File: src/rtl/minterm_sweep_pkg.sv
// Shared types and sizes for the minterm sweep stimulus block.
package minterm_sweep_pkg;

  typedef enum logic [1:0] {
    IDLE  = 2'd0,
    DRIVE = 2'd1,
    DONE  = 2'd2
  } sweep_state_t;

  localparam int NUM_MINTERMS = 16;
  localparam int MINTERM_W    = 4;
  localparam int ERR_W        = 5;

endpackage

File: src/rtl/minterm_sweeper_dwell_counter.sv
// Hold-time counter: flags the last cycle of each minterm's dwell window.
module dwell_counter #(
  parameter int DWELL = 5
) (
  input  logic clk,
  input  logic rst,
  input  logic clear,
  input  logic en,
  output logic last
);

  logic [7:0] count;

  assign last = (count == 8'(DWELL - 1));

  always_ff @(posedge clk) begin
    if (rst || clear)
      count <= '0;
    else if (en)
      count <= last ? '0 : count + 8'd1;
  end

endmodule

File: src/rtl/minterm_sweeper.sv
// Sweeps minterms 0..15 into a 4-input block and checks captured truth tables.
// Optional: SWEEP_STOP_ON_FAIL_EN ends the sweep at the first mismatch.
module minterm_sweeper
  import minterm_sweep_pkg::*;
#(
  parameter int          DWELL  = 5,
  parameter logic [15:0] EXP_F1 = 16'h0000,
  parameter logic [15:0] EXP_F2 = 16'h0000,
  parameter logic [15:0] EXP_F3 = 16'h0000
) (
  input  logic             clk,
  input  logic             rst,
  input  logic             start,
  input  logic             f1_in,
  input  logic             f2_in,
  input  logic             f3_in,
  output logic             a,
  output logic             b,
  output logic             c,
  output logic             d,
  output logic             busy,
  output logic             done,
  output logic [15:0]      tt_f1,
  output logic [15:0]      tt_f2,
  output logic [15:0]      tt_f3,
  output logic [ERR_W-1:0] err_cnt,
`ifdef SWEEP_STOP_ON_FAIL_EN
  output logic [3:0]       fail_idx,
`endif
  output logic             pass
);

  sweep_state_t         state;
  logic [MINTERM_W-1:0] m;
  logic                 last;
  logic                 go;
  logic                 miss;
  logic                 stop;

  assign go   = start && (state != DRIVE);
  assign miss = (f1_in != EXP_F1[m]) ||
                (f2_in != EXP_F2[m]) ||
                (f3_in != EXP_F3[m]);

`ifdef SWEEP_STOP_ON_FAIL_EN
  assign stop = (m == 4'hF) || miss;
`else
  assign stop = (m == 4'hF);
`endif

  assign {a, b, c, d} = m;
  assign pass = done && (err_cnt == '0);

  dwell_counter #(.DWELL(DWELL)) u_dwell (
    .clk   (clk),
    .rst   (rst),
    .clear (go),
    .en    (state == DRIVE),
    .last  (last)
  );

  always_ff @(posedge clk) begin
    if (rst) begin
      state    <= IDLE;
      m        <= '0;
      busy     <= 1'b0;
      done     <= 1'b0;
      tt_f1    <= '0;
      tt_f2    <= '0;
      tt_f3    <= '0;
      err_cnt  <= '0;
`ifdef SWEEP_STOP_ON_FAIL_EN
      fail_idx <= '0;
`endif
    end else begin
      unique case (state)
        IDLE, DONE: begin
          if (start) begin
            state    <= DRIVE;
            m        <= '0;
            busy     <= 1'b1;
            done     <= 1'b0;
            tt_f1    <= '0;
            tt_f2    <= '0;
            tt_f3    <= '0;
            err_cnt  <= '0;
`ifdef SWEEP_STOP_ON_FAIL_EN
            fail_idx <= '0;
`endif
          end
        end
        DRIVE: begin
          if (last) begin
            tt_f1[m] <= f1_in;
            tt_f2[m] <= f2_in;
            tt_f3[m] <= f3_in;
            if (miss)
              err_cnt <= err_cnt + 1'b1;
`ifdef SWEEP_STOP_ON_FAIL_EN
            if (miss)
              fail_idx <= m;
`endif
            if (stop) begin
              state <= DONE;
              busy  <= 1'b0;
              done  <= 1'b1;
            end else begin
              m <= m + 1'b1;
            end
          end
        end
        default: state <= IDLE;
      endcase
    end
  end

endmodule

File: config.mk
export PLATFORM = ihp-sg13g2
export DESIGN_NAME = minterm_sweeper
export DESIGN_NICKNAME = d
export VERILOG_FILES = /design/src/rtl/minterm_sweep_pkg.sv /design/src/rtl/minterm_sweeper_dwell_counter.sv /design/src/rtl/minterm_sweeper.sv
export SDC_FILE = /design/constraint.sdc
export NUM_CORES = 1
export LEC_CHECK = 0
export BUFFER_PORTS_ARGS = -buffer_cell sg13g2_buf_2
export CORE_MARGIN = 24
export CORE_UTILIZATION = 30
export CTS_CLUSTER_DIAMETER = 30
export DETAILED_ROUTE_END_ITERATION = 7
export GPL_TIMING_DRIVEN = 0
export PLACE_DENSITY = 0.61
export RECOVER_POWER = 50
export SYNTH_ARGS = -nofsm -noshare
export SYNTH_HDL_FRONTEND = slang
export SYNTH_HIERARCHICAL = 1
export SYNTH_SLANG_ARGS = --single-unit
File: constraint.sdc
create_clock -name clk -period 1.3 [get_ports clk]
set_input_delay 0.195 -clock clk [delete_from_list [all_inputs] [get_ports clk]]
set_output_delay 0.195 -clock clk [all_outputs]
set_load 0.02 [all_outputs]
* Word-level counts from Yosys, hierarchy flattened
Memories as Yosys holds them, arrays and structs flattened. A register that Yosys moved wholly into a read port is not among the register bits.
Cells that the tools add are included.
** Cells by class
- $add $sub $neg :: 3
- Equality and inequality tests :: 13
- Magnitude comparators :: 2
- Reductions and logical operators :: 15
- Multiplexer cells :: 36
** Operator list (count)
- $pmux 16 s2 :: 3
- $mux 16 :: 4
- $bwmux 16 :: 3
- $mux 4 :: 5
- $mux 5 :: 3
- $reduce_and 4->1 :: 3
- $ne 2x2->1 const B :: 5
- $pmux 5 s2 :: 1
- $add 8x1->8 const B :: 1
- $eq 8x3->1 const B :: 1
- $mux 1 :: 8
- $mux 8 :: 1
- $pmux 4 s2 :: 1
- $mux 2 :: 3
- $reduce_and 3->1 :: 2
- $add 5x1->5 const B :: 1
- $logic_not 5->1 :: 1
- $lt 4x5->1 const B :: 1
- $add 4x1->4 const B :: 1
- $demux 1 s4 :: 1
- $eq 4x4->1 const B :: 1
- $ge 4x1->1 const B :: 1
- $pmux 1 s2 :: 2
- $pmux 2 s2 :: 1
- other kinds (9) :: 15
** Word-level totals
- Output and inout port bits :: 60
- Logic and storage cells :: 79
- Memories :: 1
- Memory bits (read-only) :: 16
- Bits of input ports :: 6
- Register bits after elaboration :: 69
** Memory list
- (no name shown) :: depth 16, bits a word 1, read ports 1, clocked after memory_dff 1, write ports 0, RTL line minterm_sweeper.sv:43 : (f3_in != EXP_F3[m]);

* Longest topological paths before layout
Gate-level depths: netlist (run 1).
- Depth after elaboration :: 8
- Gate-level depth with buffers :: 9
- Gate-level depth less buffers :: 6

* Hierarchy
The synthesis (run 1) kept the hierarchy.
** By module, submodules not included
- minterm_sweeper :: times used 1, seq. area each 2988.3 um2, area each 5374.2 um2, cells an instance 293
- dwell_counter :: times used 1, seq. area each 391.9 um2, area each 818.3 um2, cells an instance 46

* Worst setup path after synthesis (run 1)
OpenSTA, ideal clock, no wires.
- Kind :: register to register
- Start :: register u_dwell.count[4]
- End :: register tt_f1[13]
- Library setup time :: 122 ps
- Path slack :: -98 ps
- Clock period less this slack :: 1398 ps
- Stages on the path, launching flop included :: 7
- Data required time :: 1178 ps
- Data arrival time :: 1276 ps
- Path buffers :: 1
- Cells stage by stage :: dfrbpq_1 -> or4_1 -> nor4_2 -> buf_4 -> nand4_1 -> nor2b_2 -> mux2_1
** Between the ends
- Word-level cells in the longest chain between the ends :: 3
** Ends and longest elaborated chain
- start, declared :: RTL line minterm_sweeper_dwell_counter.sv:12 : logic [7:0] count;
- start signal, assigned :: RTL line minterm_sweeper_dwell_counter.sv:20 : count <= last ? '0 : count + 8'd1;
- $eq 8x3->1 :: RTL line minterm_sweeper_dwell_counter.sv:14 : assign last = (count == 8'(DWELL - 1));
- net last :: RTL line minterm_sweeper.sv:35 : logic last;
- $ne 2x2->1 (no source line)
- $reduce_and 3->1 (no source line)
- end signal, assigned by index :: RTL line minterm_sweeper.sv:94 : tt_f1[m] <= f1_in;
- end, declared :: RTL line minterm_sweeper.sv:23 : output logic [15:0] tt_f1,
The timed path passes the listed nets, and every way through them passes these cells.
A chain may end at the register's enable or synchronous reset.

* Worst setup path after layout (run 1)
- Start :: register u_dwell.count[7]
- End :: register tt_f3[4]
** Between the ends
- Word-level cells in the longest chain between the ends :: 3
** Ends and longest elaborated chain
- $eq 8x3->1 :: RTL line minterm_sweeper_dwell_counter.sv:14
- net last :: RTL line minterm_sweeper.sv:35
- $ne 2x2->1 (no source line)
- $reduce_and 3->1 (no source line)
- end signal, assigned by index :: RTL line minterm_sweeper.sv:96 : tt_f3[m] <= f3_in;
- end, declared :: RTL line minterm_sweeper.sv:25 : output logic [15:0] tt_f3,
The timed path passes the listed nets, and every way through them passes these cells.

==> impl_metrics.tcl, run 1 <==
set metrics [dict create \
    path_delay_family "simple AND/OR/NAND/NOR gates" \
    fin_area_um2 8610 \
    yosysUniqueCellTypes 34 \
    crit_type "flop to flop" \
    seqPwrFrac_pct 50.2 \
    violations "fanout limit, setup timing" \
    syn_inst 339 \
    fillers 1250 \
    wl_mm 14.8 \
    worst-path-buf-inv 4 \
    area_growth_pct 39.0 \
    metal4_length_um 395 \
    max_stage_delay_ns 0.22 \
    synth-main-ff-cell "dfrbpq_1" \
    firstDrtPassIters 4 \
    crit_path_frequent_cell "buf_4" \
    worst_ep_required_time_ns 1.48 \
    combinationalPowerShare_pct 3.3 \
    syn_area_per_cell_um2 18.3 \
    syn-cell-area_um2 6190 \
    vias 2985 \
    clkTransAtPathRegs_ns 0.03 \
    root_buffer "buf_8" \
    switching_share_pct 15.9 \
    fin_crit_ns 1.57 \
    dpl.hpwl_mm 11.2 \
    ir_drop_uv 7070 \
    fin_nets 538 \
    cts_hold_buffers 0 \
    drc 0 \
    fp.dieH_um 192 \
    drtIter0Drc 138 \
    fin_ws_ns -0.270 \
    synth-seq-cells 69 \
    total_power_mw 5.76 \
    finClkSkew_ns 0.00956 \
    synthTopCellsByArea "dfrbpq_1, mux2_1, nand3_1" \
    nWellTaps 0 \
    drv_slew 0 \
    rsz0062_at_grt "true" \
    track_usage_pct 5.60 \
    wl_metal3_mm 6.62 \
    grt_pass1_wl_mm 22.6 \
    cp_max_fo 8 \
    routabilityCongestion 0.493 \
    dieArea_um2 36700 \
    drive_above_1_share_pct 16.9 \
    p_leak_nw 764 \
    diodes 0 \
    grt_pass1_vias 3230 \
    rows 37 \
    yosys_warnings 4 \
    placed_cell_area_um2 7450 \
    post-place-ws_ns -0.690 \
    clock.fmax_mhz 637 \
    cp-end-kind "flop" \
    numCtsBuffers 17 \
    cts_tree "done" \
    wl_metal2_mm 7.80 \
    cp_slowest_cell "or4_1" \
    ys_seq_area_share_pct 54.6 \
    power.density_nw_per_um2 669 \
    initial_core_util_pct 30.9 \
    outcome "finished, violations left" \
    worst_slew_pin_slew_ns 0.438 \
    hold_class "input pin to flop" \
    postRouteAntennaNets 0 \
    wl_per_cell_um 27.2 \
    yosysTopAreaCellShare_pct 54.6 \
    die_x_um 192 \
    path_cells "or4_1 -> nor4_2 -> buf_4 -> buf_8 -> nand3b_1 -> buf_4 -> buf_16 -> nor3_2 -> and2_2 -> mux2_1" \
    grt_max_degree 17 \
    port_buffers 62 \
    startpoint_type "flop" \
    p_clk_share_pct 46.5 \
    htree_levels 4 \
    clkLatencyLatePin_ns 0.30 \
    yosysTopAreaCell "dfrbpq_1" \
    fanout_violations 1 \
    arrival_ns 1.75 \
    core-area_um2 20100 \
    setup_viol 60 \
    vias_per_cell 5.48 \
    p_int_mw 4.84 \
    cts_buffer_depth 2 \
    maxCapViolCount 0 \
    overflow 0 \
    hold_viol 0 \
    ios 66 \
    p_sw_mw 0.915 \
    ff2ff_setup_slack_ns -0.27 \
    fin_crit_sh_pct 121 \
    clkSinkCount 69 \
    slew_headroom_pct 82.5 \
    antenna_found_initial 0 \
]
placed cells by master, fill, tap and decap left out, types with 2 or more instances in the layout:
cell      instances
and2_2            4
nor3_1            3
nand3b_1          4
inv_1            18
or2_1             3
a22oi_1           2
a221oi_1          2
buf_8            10
nor2b_2           8
and4_1            2
nand2b_1          7
a21o_1            4
buf_2            37
nand4_1          11
xor2_1            2
dfrbpq_2          4
nand2_1           4
tiehi            69
a21oi_1          28
buf_1            84
buf_4             3
nor2_1           14
nor2b_1           9
dfrbpq_1         65
buf_16           18
and2_1           33
o21ai_1           5
nor4_1            2
mux2_1           30
nand3_1          49
a21oi_2           4
final cells by class:
| cell class | instances | area (um2) | area share, % |
|---|---|---|---|
| Buffer | 23 | 236 | 2.74 |
| Sequential cell | 69 | 3390 | 39.4 |
| Multi-Input combinational cell | 237 | 2580 | 30.0 |
| Timing Repair Buffer | 108 | 1030 | 11.9 |
| Tie cell | 69 | 501 | 5.82 |
| Inverter | 7 | 38.1 | 0.443 |
| Clock inverter | 11 | 59.9 | 0.696 |
| Clock buffer | 21 | 778 | 9.04 |
per-stage QoR:
stage          TNS (ns)  std cells  hold slack [ns]  utilization (%)
2_1_floorplan     -1.99        406            0.319                -
3_3_place_gp     -10.76        468            0.293             36.2
3_5_place_dp     -29.75        493            0.296             37.1
4_1_cts          -12.62        541            0.129             42.6
5_1_grt          -17.27        545            0.112             42.9
6_report         -11.89        545            0.146             42.9
path summary, 6_finish.rpt:
kind / start / end / cells past startpoint
max: u_dwell/count[7] / tt_f3[4] / 10
min: f2_in / tt_f2[14] / 3
max reg2reg: u_dwell/count[7] / tt_f3[4] / 10
min reg2reg: tt_f3[11] / tt_f3[11] / 2
logic make-up (layout without fill, tap and decap cells):
kind of cell	after synthesis	in the layout	synth area share (%)
buffers and inverters	31	170	4.10
and+or+nand+nor	159	159	24.5
AOI/OAI and AO/OA	45	45	7.06
xor gates and xnor gates	3	3	0.703
other	2	69	0.234
muxes	30	30	8.79
DFF	69	69	54.6
power groups by stage:
| stage | clock network (mW) | registers [mW] | logic, mW |
|---|---|---|---|
| 5_1_grt | 2.83 | 2.89 | 0.213 |
| 3_3_place_gp | 0 | 2.92 | 0.147 |
| 2_1_floorplan | 0 | 2.92 | 0.0993 |
| 3_5_place_dp | 0 | 2.92 | 0.167 |
| 6_report | 2.68 | 2.89 | 0.189 |
| 4_1_cts | 2.73 | 2.89 | 0.179 |
cell usage after synthesis (2+ instances only):
cell,number
a21o_1,4
a21oi_1,32
a221oi_1,2
a22oi_1,2
and2_1,37
and4_1,2
buf_1,15
buf_2,6
buf_4,2
dfrbpq_1,69
inv_1,7
mux2_1,30
nand2_1,4
nand2b_1,7
nand3_1,49
nand3b_1,4
nand4_1,11
nor2_1,14
nor2b_1,11
nor2b_2,6
nor3_1,3
nor4_1,2
o21ai_1,5
or2_1,3
tiehi,2
xor2_1,2
state kept, by name (all words and copies together) (netlist names):
signal,count
busy,1
done,1
err_cnt,5
m,4
state,2
tt_f1,16
tt_f2,16
tt_f3,16
u_dwell/count,8
routing by layer:
metal   GRT usage [%]  up-vias  part of all wire (%)
Metal5              0        -                 0.061
Metal4              0        2                   2.7
Metal3           9.02       63                    45
Metal1              -     1571                     -
Metal2           13.9     1349                    53
worst min-delay path: stages:
cell     delay, ns
buf_1         0.09
nand3_1       0.05
a21oi_1       0.06
timing repair:
action                                  CTS  global route
setup buffers                            18             6
pin swaps                                11            10
endpoints found under the setup margin   69            65
cloned                                    0             0
resized for setup                        25            13
Power figures use the tool's default switching activity.
==> inputs of run 2 (changes only) <==
PLACE_DENSITY = default   (was 0.61)
==> impl_metrics.tcl, run 2 (synthesis gave the netlist of run 1 again) <==
set metrics [dict create \
    reg2regPathDepth 12 \
    firstDrtPassIters 4 \
    drtIter0Drc 181 \
    nWellTaps 0 \
    dieArea_um2 36700 \
    grt_max_degree 17 \
    max_stage_delay_ns 0.21 \
    ios 66 \
    total_power_mw 5.73 \
    vias 3018 \
    hold_start "f1_in" \
    rr_startpoint "u_dwell/count[4]" \
    crit_type "flop to flop" \
    rows 37 \
    crit_path_frequent_cell "buf_8" \
    startpoint_type "flop" \
    cp_max_fo 8 \
    slew_headroom_pct 82.7 \
    overflow 0 \
    drive_above_1_share_pct 16.8 \
    setup_viol 59 \
    cts_tree "done" \
    fin_util_pct 43.6 \
    hold_class "input pin to flop" \
    final_common_cell "buf_1" \
    dpl.hpwl_mm 11.4 \
    antenna_found_initial 0 \
    reg_top3 "tt_f1: 16 flops, tt_f2: 16 flops, tt_f3: 16 flops" \
    arrival_ns 1.73 \
    track_usage_pct 5.59 \
    grt_pass1_vias 3131 \
    diodes 0 \
    p_leak_nw 759 \
    cp_slowest_cell "or4_1" \
    wl_per_cell_um 27.1 \
    violations "fanout limit, setup timing" \
    path_cells "or4_1 -> nor4_2 -> buf_4 -> buf_8 -> nand3b_1 -> buf_4 -> buf_8 -> nor2b_2 -> buf_8 -> buf_16 -> nand3_1 -> a21oi_1" \
    cts_buffer_depth 2 \
    final_cell_mix "buf_1, tiehi, dfrbpq_1" \
    fin_crit_sh_pct 121 \
    hold_path_depth 3 \
    port_buffers 62 \
    worst_slew_pin_slew_ns 0.435 \
    finClkSkew_ns 0.00544 \
    rsz0062_at_grt "true" \
    final_cells 553 \
    area_growth_pct 41.3 \
    clock.fmax_mhz 635 \
    postRouteAntennaNets 0 \
    rr_endpoint "tt_f1[6]" \
    drc 0 \
    routabilityCongestion 0.508 \
    grt_pass1_wl_mm 22.3 \
    clkLatencyLatePin_ns 0.29 \
    wl_mm 15.0 \
    clkTransAtPathRegs_ns 0.03 \
    hold_end "tt_f1[3]" \
    tns_ns -13.17 \
    fp.dieH_um 192 \
    die_x_um 192 \
    whs_ns 0.143 \
    fin_crit_ns 1.57 \
    cp-end-kind "flop" \
    root_buffer "buf_8" \
    fanout_violations 1 \
    initial_core_util_pct 30.9 \
    numCtsBuffers 17 \
    drv_slew 0 \
    clkSinkCount 69 \
    maxCapViolCount 0 \
    worst_ep_required_time_ns 1.46 \
    fin_ws_ns -0.274 \
    ir_drop_uv 9840 \
    hold_viol 0 \
    fin_nets 550 \
    htree_levels 4 \
    vias_per_cell 5.46 \
    dp_cells 493 \
    outcome "finished, violations left" \
    power.density_nw_per_um2 656 \
    core-area_um2 20100 \
    ff2ff_setup_slack_ns -0.27 \
]
==> run 2: worst max path at each step <==
stage	from	endpoint	cells after the start
floorplan	u_dwell/count[4]	tt_f1[13]	6
global placement	u_dwell/count[7]	tt_f3[13]	6
detailed placement	u_dwell/count[7]	tt_f1[6]	12
CTS	u_dwell/count[4]	tt_f2[0]	10
global route	u_dwell/count[7]	tt_f2[10]	12
finish	u_dwell/count[4]	tt_f1[6]	12
==> run 2: power by group <==
part	total (mW)	internal [mW]	switching [mW]
registers	2.89	2.89	0.00568
logic	0.214	0.0765	0.137
clock network	2.63	1.86	0.764
total	5.73	4.83	0.906
==> run 2: stage by stage <==
step	worst slack, ns	instance area (um2)
3_3_place_gp	-0.339	7270
5_1_grt	-0.408	8750
6_report	-0.274	8750
2_1_floorplan	-0.0848	6710
4_1_cts	-0.309	8580
3_5_place_dp	-0.714	7450
==> run 2: timing repair <==
item / CTS / global route
resized for setup: 33 / 12
hold buffers: 0 / 0
setup endpoints to repair: 69 / 65
setup buffers: 16 / 21
cloned: 0 / 0
pin swaps: 15 / 13
==> run 2: layout make-up <==
cell class	instances	area [um2]
repair buffers	121	1160
fillers	1238	11300
clock inverters	11	59.9
clock buffers	17	749
plain buffers	22	249
inverters	7	38.1
flip-flops and latches	69	3390
tie cells	69	501
multi-input cells	237	2600
==> run 2: critical path, delay by kind of cell, from the launching register on <==
family	cells	cell delay (ns)
buf+inv	6	0.58
simple gates	5	0.59
flops	1	0.18
compound gates	1	0.09
==> run 2: routing by layer <==
| metal | track usage, % | share of wire, % | vias to the layer above | wire, um |
|---|---|---|---|---|
| Metal5 | 0 | 0 | - | 0 |
| Metal4 | 0.0244 | 2.6 | 0 | 394 |
| Metal3 | 8.73 | 43 | 70 | 6520 |
| Metal2 | 14.2 | 54 | 1346 | 8080 |
| Metal1 | - | - | 1602 | - |
